### config.mk
export PLATFORM = ihp-sg13g2
export DESIGN_NAME = qspi_sram_responder_flat
export DESIGN_NICKNAME = d
export VERILOG_FILES = /design/src/rtl/qspi_sram_responder_if.sv /design/src/rtl/qspi_sram_responder.sv /design/src/flat_wrapper.sv
export SDC_FILE = /design/constraint.sdc
export NUM_CORES = 1
export LEC_CHECK = 0
export ABC_AREA = 1
export BUFFER_PORTS_ARGS = -buffer_cell sg13g2_buf_2
export CORE_AREA = 24 24 277 154
export CTS_CLUSTER_SIZE = 4
export DETAILED_ROUTE_END_ITERATION = 8
export DIE_AREA = 0 0 301 178
export HOLD_SLACK_MARGIN = 0.1
export PLACE_DENSITY = 0.42
export SETUP_SLACK_MARGIN = 0.5
export SYNTH_ARGS = -nofsm -noshare
export SYNTH_HDL_FRONTEND = slang
export SYNTH_SLANG_ARGS = --single-unit
### constraint.sdc
create_clock -name clk -period 2.35 [get_ports clk]
set_clock_uncertainty 0.05 [all_clocks]
set_input_delay 0.705 -clock clk [delete_from_list [all_inputs] [get_ports clk]]
set_output_delay 0.705 -clock clk [all_outputs]
set_load 0.01 [all_outputs]
### src/rtl/qspi_sram_responder_if.sv
// Bus bundle between a quad-SPI SRAM initiator, the responder and its backing memory.
interface qspi_sram_responder_if #(
    parameter int MEM_ADDR_WIDTH = 16
);
    logic                      sram_cs_n;
    logic                      sram_sck;
    logic [3:0]                sram_sio_i;
    logic [3:0]                sram_sio_o;
    logic                      sram_sio_oe;
    logic [MEM_ADDR_WIDTH-1:0] mem_addr;
    logic                      mem_re;
    logic [7:0]                mem_rdata;
    logic                      mem_we;
    logic [7:0]                mem_wdata;
    logic                      quad_mode;
    logic                      cmd_error;

    // Responder side
    modport slave (
        input  sram_cs_n, sram_sck, sram_sio_i, mem_rdata,
        output sram_sio_o, sram_sio_oe, mem_addr, mem_re, mem_we, mem_wdata,
        quad_mode, cmd_error
    );

    // Initiator / memory side
    modport master (
        output sram_cs_n, sram_sck, sram_sio_i, mem_rdata,
        input  sram_sio_o, sram_sio_oe, mem_addr, mem_re, mem_we, mem_wdata,
        quad_mode, cmd_error
    );
endinterface

### src/rtl/qspi_sram_responder.sv
// Device-side quad-SPI serial SRAM: oversamples the SIO bus in the clk domain,
// decodes EQIO/RSTQIO/READ/WRITE and serves data from a byte-wide memory port.
module qspi_sram_responder #(
    parameter int ADDR_WIDTH     = 24,
    parameter int MEM_ADDR_WIDTH = 16,
    parameter int DUMMY_CYCLES   = 2
) (
    input  logic                  clk,
    input  logic                  reset_n,
    qspi_sram_responder_if.slave  bus
);
    localparam logic [7:0]            ADDR_LAST  = 8'(ADDR_WIDTH / 4 - 1);
    localparam logic [7:0]            DUMMY_LAST = 8'(DUMMY_CYCLES - 1);
    localparam logic [ADDR_WIDTH-1:0] ADDR_ONE   = ADDR_WIDTH'(1);

    typedef enum logic [2:0] {
        S_IDLE, S_CMD, S_ADDR, S_DUMMY, S_RDATA, S_WDATA, S_IGNORE
    } state_t;

    state_t r_state, w_state_n;

    logic [1:0] r_cs_sync, r_sck_sync;
    logic [3:0] r_sio_m, r_sio;
    logic       r_cs_d, r_sck_d;

    logic [7:0]                r_shift;
    logic [7:0]                r_cnt;
    logic [ADDR_WIDTH-1:0]     r_addr;
    logic [7:0]                r_rbuf, r_nbuf;
    logic                      r_nib, r_is_read, r_re_d, r_quad;
    logic [3:0]                r_sio_o;
    logic                      r_oe, r_mem_re, r_mem_we, r_cmd_error;
    logic [MEM_ADDR_WIDTH-1:0] r_mem_addr;
    logic [7:0]                r_mem_wdata;

    logic                  w_cs_hi, w_cs_fall, w_rise, w_fall;
    logic [7:0]            w_op;
    logic                  w_cmd_last, w_addr_last, w_dummy_last;
    logic                  w_eqio, w_read, w_write, w_rstqio;
    logic [ADDR_WIDTH-1:0] w_addr_n;

    assign w_cs_hi      = r_cs_sync[1];
    assign w_cs_fall    = ~r_cs_sync[1] & r_cs_d;
    assign w_rise       = r_sck_sync[1] & ~r_sck_d;
    assign w_fall       = ~r_sck_sync[1] & r_sck_d;
    assign w_op         = r_quad ? {r_shift[3:0], r_sio} : {r_shift[6:0], r_sio[0]};
    assign w_cmd_last   = r_quad ? (r_cnt == 8'd1) : (r_cnt == 8'd7);
    assign w_addr_last  = (r_cnt == ADDR_LAST);
    assign w_dummy_last = (r_cnt == DUMMY_LAST);
    assign w_addr_n     = {r_addr[ADDR_WIDTH-5:0], r_sio};
    assign w_eqio       = ~r_quad & (w_op == 8'h38);
    assign w_read       =  r_quad & (w_op == 8'h03);
    assign w_write      =  r_quad & (w_op == 8'h02);
    assign w_rstqio     =  r_quad & (w_op == 8'hFF);

    assign bus.sram_sio_o  = r_sio_o;
    assign bus.sram_sio_oe = r_oe;
    assign bus.mem_addr    = r_mem_addr;
    assign bus.mem_re      = r_mem_re;
    assign bus.mem_we      = r_mem_we;
    assign bus.mem_wdata   = r_mem_wdata;
    assign bus.quad_mode   = r_quad;
    assign bus.cmd_error   = r_cmd_error;

    // Two-flop synchronizers plus one delayed copy for edge detection
    always_ff @(posedge clk or negedge reset_n) begin
        if (!reset_n) begin
            r_cs_sync  <= 2'b11;
            r_sck_sync <= 2'b00;
            r_sio_m    <= 4'h0;
            r_sio      <= 4'h0;
            r_cs_d     <= 1'b1;
            r_sck_d    <= 1'b0;
        end else begin
            r_cs_sync  <= {r_cs_sync[0], bus.sram_cs_n};
            r_sck_sync <= {r_sck_sync[0], bus.sram_sck};
            r_sio_m    <= bus.sram_sio_i;
            r_sio      <= r_sio_m;
            r_cs_d     <= r_cs_sync[1];
            r_sck_d    <= r_sck_sync[1];
        end
    end

    // State register
    always_ff @(posedge clk or negedge reset_n) begin
        if (!reset_n) r_state <= S_IDLE;
        else          r_state <= w_state_n;
    end

    // Next-state decode; deselect wins over everything
    always_comb begin
        w_state_n = r_state;
        if (w_cs_hi) begin
            w_state_n = S_IDLE;
        end else begin
            case (r_state)
                S_IDLE:   if (w_cs_fall) w_state_n = S_CMD;
                S_CMD:    if (w_rise && w_cmd_last)
                              w_state_n = (w_read || w_write) ? S_ADDR : S_IGNORE;
                S_ADDR:   if (w_rise && w_addr_last)
                              w_state_n = r_is_read ? S_DUMMY : S_WDATA;
                S_DUMMY:  if (w_rise && w_dummy_last) w_state_n = S_RDATA;
                default:  w_state_n = r_state;
            endcase
        end
    end

    // Datapath: shifting, address tracking, memory strobes and SIO drive
    always_ff @(posedge clk or negedge reset_n) begin
        if (!reset_n) begin
            r_shift     <= 8'h00;
            r_cnt       <= 8'h00;
            r_addr      <= '0;
            r_rbuf      <= 8'h00;
            r_nbuf      <= 8'h00;
            r_nib       <= 1'b0;
            r_is_read   <= 1'b0;
            r_re_d      <= 1'b0;
            r_quad      <= 1'b0;
            r_sio_o     <= 4'h0;
            r_oe        <= 1'b0;
            r_mem_re    <= 1'b0;
            r_mem_we    <= 1'b0;
            r_cmd_error <= 1'b0;
            r_mem_addr  <= '0;
            r_mem_wdata <= 8'h00;
        end else begin
            r_mem_re    <= 1'b0;
            r_mem_we    <= 1'b0;
            r_cmd_error <= 1'b0;
            r_re_d      <= r_mem_re;
            if (w_cs_hi) begin
                r_oe  <= 1'b0;
                r_cnt <= 8'h00;
                r_nib <= 1'b0;
            end else begin
                case (r_state)
                    S_IDLE: begin
                        r_cnt   <= 8'h00;
                        r_shift <= 8'h00;
                        r_nib   <= 1'b0;
                    end
                    S_CMD: if (w_rise) begin
                        r_shift <= w_op;
                        r_cnt   <= r_cnt + 8'd1;
                        if (w_cmd_last) begin
                            r_cnt     <= 8'h00;
                            r_is_read <= w_read;
                            if (w_eqio)   r_quad <= 1'b1;
                            if (w_rstqio) r_quad <= 1'b0;
                            if (!(w_eqio || w_read || w_write || w_rstqio)) r_cmd_error <= 1'b1;
                        end
                    end
                    S_ADDR: if (w_rise) begin
                        r_addr <= w_addr_n;
                        r_cnt  <= r_cnt + 8'd1;
                        if (w_addr_last) begin
                            r_cnt <= 8'h00;
                            if (r_is_read) begin
                                r_mem_addr <= w_addr_n[MEM_ADDR_WIDTH-1:0];
                                r_mem_re   <= 1'b1;
                            end
                        end
                    end
                    S_DUMMY: begin
                        if (r_re_d) r_rbuf <= bus.mem_rdata;
                        if (w_rise) begin
                            r_cnt <= r_cnt + 8'd1;
                            if (w_dummy_last) begin
                                r_addr <= r_addr + ADDR_ONE;
                                r_oe   <= 1'b1;
                                r_nib  <= 1'b0;
                            end
                        end
                    end
                    S_RDATA: begin
                        // prefetched byte lands here while the low nibble is still pending
                        if (r_re_d) r_nbuf <= bus.mem_rdata;
                        if (w_fall) begin
                            if (!r_nib) begin
                                r_sio_o    <= r_rbuf[7:4];
                                r_mem_addr <= r_addr[MEM_ADDR_WIDTH-1:0];
                                r_mem_re   <= 1'b1;
                                r_nib      <= 1'b1;
                            end else begin
                                r_sio_o <= r_rbuf[3:0];
                                r_rbuf  <= r_nbuf;
                                r_addr  <= r_addr + ADDR_ONE;
                                r_nib   <= 1'b0;
                            end
                        end
                    end
                    S_WDATA: if (w_rise) begin
                        if (!r_nib) begin
                            r_shift[3:0] <= r_sio;
                            r_nib        <= 1'b1;
                        end else begin
                            r_mem_we    <= 1'b1;
                            r_mem_addr  <= r_addr[MEM_ADDR_WIDTH-1:0];
                            r_mem_wdata <= {r_shift[3:0], r_sio};
                            r_addr      <= r_addr + ADDR_ONE;
                            r_nib       <= 1'b0;
                        end
                    end
                    default: ;
                endcase
            end
        end
    end
endmodule

### src/flat_wrapper.sv
// flat-port wrapper written by rule: the top's interface ports become plain ports
module qspi_sram_responder_flat 
#(
    parameter int ADDR_WIDTH     = 24,
    parameter int MEM_ADDR_WIDTH = 16,
    parameter int DUMMY_CYCLES   = 2
)
  (clk, reset_n, bus_sram_cs_n, bus_sram_sck, bus_sram_sio_i, bus_mem_rdata, bus_sram_sio_o, bus_sram_sio_oe, bus_mem_addr, bus_mem_re, bus_mem_we, bus_mem_wdata, bus_quad_mode, bus_cmd_error);
  qspi_sram_responder_if #(.MEM_ADDR_WIDTH(MEM_ADDR_WIDTH)) bus_i ();
  input  logic clk;
  input  logic reset_n;
  input wire logic [$bits(bus_i.sram_cs_n)-1:0] bus_sram_cs_n;
  input wire logic [$bits(bus_i.sram_sck)-1:0] bus_sram_sck;
  input wire logic [$bits(bus_i.sram_sio_i)-1:0] bus_sram_sio_i;
  input wire logic [$bits(bus_i.mem_rdata)-1:0] bus_mem_rdata;
  output wire logic [$bits(bus_i.sram_sio_o)-1:0] bus_sram_sio_o;
  output wire logic [$bits(bus_i.sram_sio_oe)-1:0] bus_sram_sio_oe;
  output wire logic [$bits(bus_i.mem_addr)-1:0] bus_mem_addr;
  output wire logic [$bits(bus_i.mem_re)-1:0] bus_mem_re;
  output wire logic [$bits(bus_i.mem_we)-1:0] bus_mem_we;
  output wire logic [$bits(bus_i.mem_wdata)-1:0] bus_mem_wdata;
  output wire logic [$bits(bus_i.quad_mode)-1:0] bus_quad_mode;
  output wire logic [$bits(bus_i.cmd_error)-1:0] bus_cmd_error;
  assign bus_i.sram_cs_n = bus_sram_cs_n;
  assign bus_i.sram_sck = bus_sram_sck;
  assign bus_i.sram_sio_i = bus_sram_sio_i;
  assign bus_i.mem_rdata = bus_mem_rdata;
  assign bus_sram_sio_o = bus_i.sram_sio_o;
  assign bus_sram_sio_oe = bus_i.sram_sio_oe;
  assign bus_mem_addr = bus_i.mem_addr;
  assign bus_mem_re = bus_i.mem_re;
  assign bus_mem_we = bus_i.mem_we;
  assign bus_mem_wdata = bus_i.mem_wdata;
  assign bus_quad_mode = bus_i.quad_mode;
  assign bus_cmd_error = bus_i.cmd_error;
  qspi_sram_responder #(.ADDR_WIDTH(ADDR_WIDTH), .MEM_ADDR_WIDTH(MEM_ADDR_WIDTH), .DUMMY_CYCLES(DUMMY_CYCLES)) u_core (.clk(clk), .reset_n(reset_n), .bus(bus_i));
endmodule
=== Word level (Yosys, flattened, before mapping) ===
Index checks and enable logic that the tools add are counted.

* Add/sub/neg operators: 2
* Eq/ne operators: 35
* Multiplexer cells: 70
* Bitwise gates (word level): 11
* Reduce and logical (&&, ||, !) cells: 33

{| class="wikitable"
|+ Operator list
! operator !! number
|-
| 24-bit two-way mux || 6
|-
| 16-bit two-way mux || 7
|-
| 24-bit case mux with 4 select lines || 1
|-
| 8-bit two-way mux || 10
|-
| 16-bit case mux with 3 select lines || 1
|-
| 8-bit case mux with 4 select lines || 1
|-
| 3-bit by 1-bit != test with 1-bit output (second input constant) || 10
|-
| 1-bit two-way mux || 27
|-
| 5-bit AND reduction || 5
|-
| 24-bit by 1-bit adder with 24-bit output (second input constant) || 1
|-
| 2-bit by 1-bit != test with 1-bit output (second input constant) || 11
|-
| 3-bit two-way mux || 7
|-
| 8-bit by 2-bit equality test with 1-bit output (second input constant) || 2
|-
| 8-bit by 3-bit equality test with 1-bit output (second input constant) || 2
|-
| 8-bit case mux with 2 select lines || 1
|-
| 4-bit two-way mux || 3
|-
| 3-bit case mux with 4 select lines || 1
|-
| 4-bit case mux with 3 select lines || 1
|-
| 3-bit AND reduction || 4
|-
| 4-bit AND reduction || 3
|-
| 2-bit nonzero test || 6
|-
| 5-bit nonzero test || 2
|-
| 9-bit AND reduction || 1
|-
| 8-bit by 1-bit adder with 8-bit output (second input constant) || 1
|-
| other kinds (19) || 37
|}

* Flip-flop bits (word level): 108
* Input port bits: 16
* Logic and storage cells: 175

=== Depth between registers and ports, before layout ===
Gate-level depths: netlist of run 1.

* Depth in word-level cells: 11
* Gate-level depth with buffers: 14

=== Worst setup path before layout of run 1 ===
Ideal clock, no wire load.

* Path type: flip-flop to flip-flop
* From: register u_core.r_addr[0]
* To: register u_core.r_addr[15]
* Library setup time: 0.119 ns
* Data arrival time: 1.328 ns
* Data required time: 2.181 ns
* Slack: 0.853 ns
* Stages on the path, launching flop included: 12
* Buffers on the path: 0
* Clock period less this slack: 1.497 ns
* Cell sequence: dfrbpq_1 nand2_2 nor3_2 nand4_1 nor3_2 nand4_1 nor3_2 nand2_2 nand2_2 nand3_1 nand2_1 nand2_2

* Longest elaborated chain between the ends: 4
* Elaborated cells on any way between the ends: 7
* Those cells by class: add/sub: 1; mux: 6

{| class="wikitable"
|+ Ends and longest elaborated chain
! item !! line !! source
|-
| start, declared || qspi_sram_responder.sv:28 || <nowiki>logic [ADDR_WIDTH-1:0] r_addr;</nowiki>
|-
| start signal, assigned || qspi_sram_responder.sv:155 || <nowiki>r_addr <= w_addr_n;</nowiki>
|-
| start signal, assigned || qspi_sram_responder.sv:170 || <nowiki>r_addr <= r_addr + ADDR_ONE;</nowiki>
|-
| start signal, assigned || qspi_sram_responder.sv:188 || <nowiki>r_addr <= r_addr + ADDR_ONE;</nowiki>
|-
| 24-bit by 1-bit adder with 24-bit output * || qspi_sram_responder.sv:170, qspi_sram_responder.sv:188, qspi_sram_responder.sv:201 ||
|-
| 24-bit two-way mux, on equally long branches || qspi_sram_responder.sv:180, qspi_sram_responder.sv:194, qspi_sram_responder.sv:169 ||
|-
| 24-bit two-way mux, on equally long branches || qspi_sram_responder.sv:193, qspi_sram_responder.sv:167, qspi_sram_responder.sv:179 ||
|-
| 24-bit case mux with 4 select lines * || qspi_sram_responder.sv:137 || <nowiki>case (r_state)</nowiki>
|}

Mark *: on every way between the ends. The rest lies on a longest branch, timed or not. The select of a mux whose other input is x is not followed.
A chain may end at the register's enable or synchronous reset.

=== Worst setup path after layout of run 1 ===
* From: register u_core.r_state[2]
* To: register u_core.r_mem_addr[12], in the netlist u_core.bus.mem_addr[12]

* Longest elaborated chain between the ends: 3
* Elaborated cells on any way between the ends: 13
* Those cells by class: eq/ne: 10; mux: 1; reduce/logical: 2

{| class="wikitable"
|+ Ends and longest elaborated chain
! item !! line !! source
|-
| start, declared || qspi_sram_responder.sv:20 || <nowiki>state_t r_state, w_state_n;</nowiki>
|-
| start signal, assigned || qspi_sram_responder.sv:87 || <nowiki>else r_state <= w_state_n;</nowiki>
|-
| 3-bit equality test / 3-bit by 2-bit equality test with 1-bit output (equally long branches) || qspi_sram_responder.sv:137 ||
|-
| 2-bit by 1-bit != test with 1-bit output (no line), or another cell as far along || - ||
|-
| 9-bit AND reduction (no line) || - ||
|-
| end signal, assigned || qspi_sram_responder.sv:160 || <nowiki>r_mem_addr <= w_addr_n[MEM_ADDR_WIDTH-1:0];</nowiki>
|-
| end signal, assigned || qspi_sram_responder.sv:182 || <nowiki>r_mem_addr <= r_addr[MEM_ADDR_WIDTH-1:0];</nowiki>
|-
| end signal, assigned || qspi_sram_responder.sv:199 || <nowiki>r_mem_addr <= r_addr[MEM_ADDR_WIDTH-1:0];</nowiki>
|-
| end, declared || qspi_sram_responder.sv:33 || <nowiki>logic [MEM_ADDR_WIDTH-1:0] r_mem_addr;</nowiki>
|}

Parallel ways exist; a longest one is shown, timed or not.

==> results of run 1 <==
placed cells by master (no fill, tap or decap), types with 16 or more instances in the layout:
| cell | instances |
|---|---|
| nor2_1 | 72 |
| buf_1 | 46 |
| buf_16 | 16 |
| inv_1 | 91 |
| a22oi_1 | 18 |
| buf_2 | 53 |
| a21oi_1 | 77 |
| o21ai_1 | 47 |
| nand3_1 | 25 |
| dfrbpq_1 | 100 |
| nand2_1 | 78 |
power breakdown:
| part | internal (µW) | switching, µW | total, µW |
|---|---|---|---|
| logic | 492 | 817 | 1310 |
| registers | 2870 | 178 | 3050 |
| clock network | 1030 | 525 | 1560 |
| total | 4400 | 1520 | 5920 |
worst min-delay path by stage:
stage	startpoint	to	slack, ns	cells past startpoint
3_5_place_dp	u_core.r_sio_m[2]	u_core.r_sio[2]	0.14	0
3_3_place_gp	u_core.r_sio_m[2]	u_core.r_sio[2]	0.13	0
5_1_grt	u_core.r_sio_m[2]	u_core.r_sio[2]	0.14	0
6_report	u_core.r_sio_m[2]	u_core.r_sio[2]	0.14	0
2_1_floorplan	u_core.r_cs_sync[0]	u_core.r_cs_sync[1]	0.13	0
4_1_cts	u_core.r_sio_m[2]	u_core.r_sio[2]	0.14	0
cell families after synthesis:
logic type	synth area share [%]
simple gates	19.7
compound gates	15.7
buf+inv	7.47
flops	55.4
mux	1.64
xor+xnor	0.164
metrics by stage:
step                      hold WS (ns)  instance area, µm²  util (%)  power, µW
after floorplan                  0.134                8840         -       3930
after global placement           0.134                9440      29.9       4400
after detailed placement         0.137                9440      29.9       4390
after CTS                        0.141               10300      32.5       5980
after global routing             0.141               10300      32.7       6260
final                            0.140               10300      32.7       5920
per-layer routing:
metal	vias up	wire length (µm)	GRT usage, %
Metal1	2178	-	-
Metal2	1811	9420	10.4
Metal3	14	7740	7.43
Metal4	0	31	0
Metal5	-	0	0
state kept, by name (all words and copies together), names as in the netlist, 2 cells and up:
| register | flops |
|---|---|
| u_core.bus.sram_sio_o | 4 |
| u_core.r_rbuf | 8 |
| u_core.r_cnt | 8 |
| u_core.bus.mem_addr | 16 |
| u_core.r_addr | 16 |
| u_core.r_sck_sync | 2 |
| u_core.r_sio_m | 4 |
| u_core.r_shift | 7 |
| u_core.bus.mem_wdata | 8 |
| u_core.r_cs_sync | 2 |
| u_core.r_nbuf | 8 |
| u_core.r_sio | 4 |
| u_core.r_state | 3 |
final cells by class:
type                       instances  area (µm²)  share of cell area (%)
clock buffer                      17         749                    7.26
clock inverter                    12        65.3                   0.632
timing repair buffer             100         838                    8.12
inverter                          85         474                    4.59
multi-input combinational        369        3300                    32.0
sequential                       100        4900                    47.4
what timing repair did:
action | CTS | global route
endpoints found under the setup margin | 5 | 24
resized for setup | 2 | 4
setup buffers | 0 | 4
hold buffers | 0 | 0
pin swaps | 0 | 5
critical path: stages (launching register included):
cell	delay, ns
dfrbpq_1	0.22
inv_1	0.12
nor2_1	0.12
buf_1	0.18
buf_1	0.17
buf_1	0.18
buf_1	0.17
buf_1	0.17
nor2_1	0.06
a21oi_1	0.09
a21oi_1	0.08
==> key figures, run 1 <==
Run status
  • Outcome: complete, but fails checks
  • Violated checks: max-fanout violations

Setup path
  • Critical R2R Launch: u_core.r_state[2]
  • CP Data Arrival Time: 1.85 ns
  • Critical Path Start Type: flip-flop
  • CP endpoint: u_core.bus.mem_addr[12]
  • Worst R2R Setup Slack: 0.63 ns
  • Crit end category: flip-flop
  • Register-to-Register Path Depth: 10
  • WP data required: 2.48 ns
  • Crit path max fanout: 8
  • Crit path from: u_core.r_state[2]
  • R2r endpoint: u_core.bus.mem_addr[12]
  • Crit Path Class: flip-flop to flip-flop

STA
  • Unrepaired setup endpoints after global routing: false
  • Final Worst Setup Slack: 0.630 ns
  • Slew HR: 85.0%
  • Max Fclk: 581 MHz
  • Worst Tran Pin Value: 0.377 ns
  • Min cycle time layout: 1.72 ns
  • Fin crit share: 73.2%
  • Max-fanout violation count: 1
  • Max-slew violations: 0
  • Fin. Hold Viols: 0
  • Setup TNS: 0 ns
  • Final setup vio count: 0

Flow run
  • Max_cap viols: 0

Clocking
  • Worst-Skew Late Latency: 0.30 ns
  • Total CTS buffers: 17
  • CTS tree: built
  • Largest buffer count on any clock path: 2
  • Clock Tree Root: buf_8
  • H-tree depth: 4
  • Clk sinks: 100
  • Clock transition at path regs: 0.03 ns

Layout
  • Number of diodes: 0
  • Filler cell count: 2106
  • Post-Layout Cell Count: 683
  • Fin nets: 689
  • Area grow syn2layout: 16.8%
  • Share of layout cells above drive strength 1: 13.5%

Placement
  • Place WS: 0.408 ns
  • DP Cell Count: 650
  • GPL Wtd Cong: 0.441
  • Final HPWL DP: 13.6 mm
  • # port buffers: 48

Drt
  • Pre-antenna DRT Iters: 5
  • Routed Antenna Nets: 0
  • DR iter-0 viols: 134
  • Vias/cell: 5.86
  • Final wirelength: 17.2 mm
  • Avg WL per Cell: 25.2 µm
  • Via count: 4003
  • DR DRC count: 0

Power
  • P per Cell Area: 573 nW/µm²
  • Maximum vdd ir drop: 7.26 mV
  • Leak: 1.37 µW

Synth
  • Cell types occupying the most area after synthesis: dfrbpq_1 55%, a21oi_1 7.9%, nand2_1 6.4%, nor2_1 6.1%, inv_1 4.9%
  • Syn_nets: 591
  • Post-synth top area share: 55.4%
  • Sequential element share of the synthesized area: 55.4%
  • Mapped Cells: 575
  • Post-Syn Area per Cell: 15.4 µm²
  • Synth Flop Type: dfrbpq_1
  • Commonest cells post-synth: 100 x dfrbpq_1, 80 x inv_1, 78 x nand2_1, 77 x a21oi_1, 74 x nor2_1
  • Most frequent cell after synthesis: dfrbpq_1
  • Synth Register Bits: 100
  • Synth area leader: dfrbpq_1
  • YS warnings: 1
  • Cell Area, Synth: 8840 µm²
  • Yosys cell types: 29

Die
  • Die Width: 301 µm
  • Top Ports: 49
  • Core Rows: 33
  • Die H: 178 µm
  • DIE AREA: 53600 µm²
  • Core area: 31600 µm²
  • Initial Utilization: 28.0%
  • Tap Count: 0

GRT
  • Initial antenna violation count: 0
  • First-pass GRT wire length: 27.2 mm
  • Total global-route track usage: 4.39%
  • Global route overflow: 0
  • Vias in the first global route: 4219
  • Pin count of the biggest net entering global routing: 17

Hold path
  • HP Class: flip-flop to flip-flop
No activity file was read; power rests on OpenSTA's default activity.
==> run 2: changes to the inputs <==
--- a/config.mk
+++ b/config.mk
@@ -12,7 +12,7 @@
 export DETAILED_ROUTE_END_ITERATION = 8
 export DIE_AREA = 0 0 301 178
 export HOLD_SLACK_MARGIN = 0.1
-export PLACE_DENSITY = 0.42
+export PLACE_DENSITY = 0.44
 export SETUP_SLACK_MARGIN = 0.5
 export SYNTH_ARGS = -nofsm -noshare
 export SYNTH_HDL_FRONTEND = slang
==> constraint.sdc (replaced) <==
create_clock -name clk -period 1.5 [get_ports clk]
set_clock_uncertainty 0.05 [all_clocks]
set_input_delay 0.45 -clock clk [delete_from_list [all_inputs] [get_ports clk]]
set_output_delay 0.45 -clock clk [all_outputs]
set_load 0.01 [all_outputs]
==> key figures, run 2 (synthesis results as in run 1) <==
Setup path
  • Crit Path Class: flip-flop to flip-flop
  • Crit end category: flip-flop
  • WP data required: 1.63 ns
  • Crit path max fanout: 4
  • CP Data Arrival Time: 1.60 ns
  • Critical Path Start Type: flip-flop

Clocking
  • CTS tree: built
  • Total CTS buffers: 17
  • Cts hold-fix bufs: 0
  • Worst-Skew Late Latency: 0.30 ns
  • Clock transition at path regs: 0.03 ns
  • Clk sinks: 100
  • Clock Tree Root: buf_8
  • Largest buffer count on any clock path: 2
  • H-tree depth: 4

STA
  • Final setup vio count: 0
  • Hold_ws: 0.138 ns
  • Slew HR: 89.7%
  • Max Fclk: 679 MHz
  • Worst Tran Pin Value: 0.259 ns
  • Setup TNS: 0 ns
  • Max-slew violations: 0
  • Min cycle time layout: 1.47 ns
  • Unrepaired setup endpoints after global routing: true
  • Fin crit share: 98.2%
  • Max-fanout violation count: 1
  • Fin. Hold Viols: 0

GRT
  • First-pass GRT wire length: 30.9 mm
  • Global route overflow: 0
  • Vias in the first global route: 4824
  • Initial antenna violation count: 0
  • Pin count of the biggest net entering global routing: 17
  • Total global-route track usage: 4.95%

Placement
  • # port buffers: 48
  • GPL Wtd Cong: 0.443
  • Final HPWL DP: 13.8 mm

Layout
  • Fin nets: 859
  • Most frequent cells in the layout: 148 x buf_1, 74 x buf_2, 73 x dfrbpq_1, 68 x inv_1, 57 x nand2_1
  • Share of layout cells above drive strength 1: 38.0%
  • Area grow syn2layout: 48.8%
  • Number of diodes: 0
  • Most common cell after layout, fill and taps aside: buf_1

Run status
  • Outcome: complete, but fails checks
  • Violated checks: max-fanout violations

Die
  • DIE AREA: 53600 µm²
  • Die Width: 301 µm
  • Core Rows: 33
  • Tap Count: 0
  • Top Ports: 49
  • Core area: 31600 µm²
  • Die H: 178 µm
  • Initial Utilization: 28.0%

Drt
  • Pre-antenna DRT Iters: 6
  • Vias/cell: 5.48
  • Avg WL per Cell: 23.6 µm
  • DR DRC count: 0
  • Final wirelength: 20.2 mm
  • Routed Antenna Nets: 0
  • Via count: 4688
  • DR iter-0 viols: 230

Power
  • Maximum vdd ir drop: 13.4 mV
  • Leak: 1.26 µW
  • P per Cell Area: 835 nW/µm²

Hold path
  • HP Class: flip-flop to flip-flop

Flow run
  • Max_cap viols: 0
-- run 2: changes by cell type in the layout (fill, tap and decap cells not counted), moves of 23 or more --
| cell | change |
|---|---|
| buf_1 | +102 |
| dfrbpq_2 | +27 |
| inv_1 | -23 |
| dfrbpq_1 | -27 |
| nor2_2 | +43 |
| a21oi_2 | +41 |
| buf_8 | +39 |
| a21oi_1 | -41 |
| nor2_1 | -43 |
-- run 2: power by group --
part | switching, µW | internal [µW]
Sequential | 306 | 4540
Clock | 859 | 1640
Combinational | 1810 | 1830
-- run 2: worst max-delay path, stage by stage (launching register included) --
cell and delay (ns):
dfrbpq_2 0.20, inv_4 0.03, nor2_2 0.03, buf_1 0.07, buf_1 0.07, buf_1 0.07, buf_1 0.06, buf_2 0.07
buf_2 0.07, buf_2 0.07, buf_2 0.07, buf_2 0.07, buf_1 0.07, a221oi_1 0.16, or2_1 0.12, a21oi_2 0.05
-- run 2: timing repair --
action,CTS,global route
pin swaps,41,34
gates resized for setup,124,75
setup buffers,120,29
setup endpoints to repair,125,118
-- run 2: per-layer routing --
layer / up-vias / wire length, µm / track usage [%] / share of wire [%]
Metal1: 2529 / - / - / -
Metal2: 2055 / 11300 / 12.4 / 56
Metal3: 104 / 8360 / 7.84 / 41
Metal4: 0 / 546 / 0.0407 / 2.7
Metal5: - / 0 / 0 / 0
-- run 2: layout make-up --
class | instances | area, µm²
clock inverters | 12 | 65.3
multi-input cells | 369 | 3810
flip-flops and latches | 100 | 4950
inverters | 85 | 552
repair buffers | 270 | 3010
fillers | 1917 | 18400
clock buffers | 20 | 771
-- run 2: per-stage QoR --
step	worst slack [ns]	area, µm²	std cells	power, µW	utilization [%]
5_1_grt	-0.0490	13200	856	11500	41.7
3_5_place_dp	0.00666	10000	675	7200	31.7
2_1_floorplan	0.0177	9230	575	6410	-
4_1_cts	0.0910	12500	827	10700	39.7
6_report	0.0267	13200	856	11000	41.7
3_3_place_gp	0.0420	10000	674	7210	31.7
-- run 2: path summary, 6_finish.rpt --
kind	slack, ns	cells after the start	from	endpoint
setup / recovery	0.03	15	u_core.r_state[1]	u_core.r_state[2]
hold / removal	0.14	0	u_core.r_sio_m[2]	u_core.r_sio[2]
setup reg to reg	0.03	15	u_core.r_state[1]	u_core.r_state[2]
hold reg to reg	0.14	0	u_core.r_sio_m[2]	u_core.r_sio[2]
max in group asynchronous	0.62	4	reset_n	u_core.r_addr[0]
min in group asynchronous	0.38	1	reset_n	u_core.r_cnt[5]
==> run 3: changes to the inputs <==
--- a/config.mk
+++ b/config.mk
@@ -8,11 +8,13 @@
 export ABC_AREA = 1
 export BUFFER_PORTS_ARGS = -buffer_cell sg13g2_buf_2
 export CORE_AREA = 24 24 277 154
+export CTS_BUF_LIST = sg13g2_buf_4
 export CTS_CLUSTER_SIZE = 4
 export DETAILED_ROUTE_END_ITERATION = 8
 export DIE_AREA = 0 0 301 178
 export HOLD_SLACK_MARGIN = 0.1
 export PLACE_DENSITY = 0.44
+export REMOVE_ABC_BUFFERS = 1
 export SETUP_SLACK_MARGIN = 0.5
 export SYNTH_ARGS = -nofsm -noshare
 export SYNTH_HDL_FRONTEND = slang
==> key figures, run 3 (synthesis results as in run 1) <==
Run status
  • Outcome: complete, but fails checks
  • Violated checks: max-fanout violations

GRT
  • Pin count of the biggest net entering global routing: 17
  • Total global-route track usage: 4.87%
  • Global route overflow: 0
  • First-pass GRT wire length: 30.5 mm
  • Initial antenna violation count: 0
  • Vias in the first global route: 4854

STA
  • Fin crit share: 98.9%
  • Slew HR: 91.3%
  • Min cycle time layout: 1.48 ns
  • Fin. Hold Viols: 0
  • Hold_ws: 0.144 ns
  • Max Fclk: 674 MHz
  • Final Worst Setup Slack: 0.0170 ns
  • Unrepaired setup endpoints after global routing: true
  • Max-fanout violation count: 1
  • Max-slew violations: 0
  • Final setup vio count: 0
  • Worst Tran Pin Value: 0.218 ns

Drt
  • Vias/cell: 5.50
  • Metal4 routed WL: 798 µm
  • Wl on Metal2: 11.7 mm
  • Metal3 WL post-DR: 8.16 mm
  • Pre-antenna DRT Iters: 4
  • Final wirelength: 20.6 mm
  • DR DRC count: 0
  • Via count: 4783
  • Routed Antenna Nets: 0
  • Avg WL per Cell: 23.7 µm
  • DR iter-0 viols: 298

Setup path
  • Crit end category: flip-flop
  • Crit Path Class: flip-flop to flip-flop
  • Slowest-stage cell, CP: dfrbpq_2
  • CP Data Arrival Time: 1.61 ns
  • Critical R2R Launch: u_core.r_state[2]
  • Crit path top cell by count: buf_1
  • Worst R2R Setup Slack: 0.02 ns
  • Critical path, cell by cell: buf_2 -> nor2_2 -> buf_1 -> buf_1 -> buf_1 -> buf_1 -> buf_1 -> buf_1 -> buf_1 -> buf_1 -> buf_1 -> buf_1 -> a221oi_1 -> or2_1 -> a21oi_2
  • Crit path max fanout: 2
  • R2r endpoint: u_core.r_state[2]
  • Crit-path max cell delay: 0.20 ns
  • Critical Path Start Type: flip-flop
  • Crit path from: u_core.r_state[2]
  • WP data required: 1.63 ns
  • Family with the most delay on the worst path: buffers and inverters
  • Register-to-Register Path Depth: 15
  • WP buf/inv: 11

Clocking
  • Largest buffer count on any clock path: 2
  • Total CTS buffers: 17
  • CTS tree: built
  • H-tree depth: 4
  • Clock transition at path regs: 0.05 ns
  • Clk sinks: 100
  • Cts hold-fix bufs: 0
  • Worst-Skew Late Latency: 0.31 ns
  • Clock Tree Root: buf_4

Die
  • DIE AREA: 53600 µm²
  • Die H: 178 µm
  • Die Width: 301 µm
  • Initial Utilization: 28.0%
  • Top Ports: 49
  • Core area: 31600 µm²
  • Core Rows: 33
  • Tap Count: 0

Power
  • Leak: 1.26 µW
  • Tot Pwr: 9600 µW
  • P per Cell Area: 755 nW/µm²
  • Maximum vdd ir drop: 10.6 mV

Layout
  • Register Area: 4940 µm²
  • Share of layout cells above drive strength 1: 36.2%
  • Post-Layout Cell Count: 870
  • Filler cell count: 2005
  • Number of diodes: 0
  • Area grow syn2layout: 43.8%
  • Final core occ: 40.3%
  • Most frequent cells in the layout: 164 x buf_1, 80 x dfrbpq_1, 72 x buf_2, 71 x inv_1
  • Fin nets: 876
  • Most common cell after layout, fill and taps aside: buf_1
  • Multi-input gate area: 3810 µm²

Hold path
  • Hold Path End: u_core.r_sio[2]
  • Hold path depth: 0
  • Hold wc startpoint: u_core.r_sio_m[2]
  • HP Class: flip-flop to flip-flop

Placement
  • GPL Wtd Cong: 0.448
  • Place WS: -0.0558 ns
  • # port buffers: 48
  • Final HPWL DP: 14.1 mm
  • DP Cell Count: 700

Flow run
  • Max_cap viols: 0
run 3: layer usage:
metal   GRT usage [%]  vias up  share of wire, %
Metal5              0        -                 0
Metal4         0.0815        0               3.9
Metal3           7.54      115                40
Metal2           12.4     2104                57
Metal1              -     2564                 -
run 3: timing repair:
item                       CTS  global route
setup endpoints to repair  118           118
setup buffers               93            48
pin swaps                   23            39
gates resized for setup    117           140
run 3: through the flow:
step | TNS [ns] | area (µm²)
2_1_floorplan | -56.12 | 8650
3_3_place_gp | -0.334 | 9990
3_5_place_dp | -0.156 | 9990
4_1_cts | 0 | 11500
5_1_grt | -1.01 | 12700
6_report | 0 | 12700
run 3: worst max path at each step:
stage	endpoint	slack [ns]	cells after the start
after floorplan	u_core.bus.mem_addr[0]	-1.32	9
after global placement	u_core.bus.mem_addr[2]	-0.05	14
after detailed placement	u_core.bus.mem_addr[1]	-0.06	14
after CTS	u_core.r_addr[13]	0.13	11
after global routing	u_core.r_state[2]	-0.07	15
final	u_core.r_state[2]	0.02	15
run 3: where the power goes:
group / switching [µW] / internal [µW]
registers: 282 / 4500
clock network: 631 / 440
logic: 1870 / 1870
total: 2780 / 6810
run 3: area by class of cell:
| class | instances | share of cell area (%) |
|---|---|---|
| multi-input cells | 369 | 29.9 |
| inverters | 85 | 4.27 |
| clock inverters | 12 | 0.514 |
| clock buffers | 17 | 1.94 |
| repair buffers | 287 | 24.5 |
| flip-flops and latches | 100 | 38.8 |
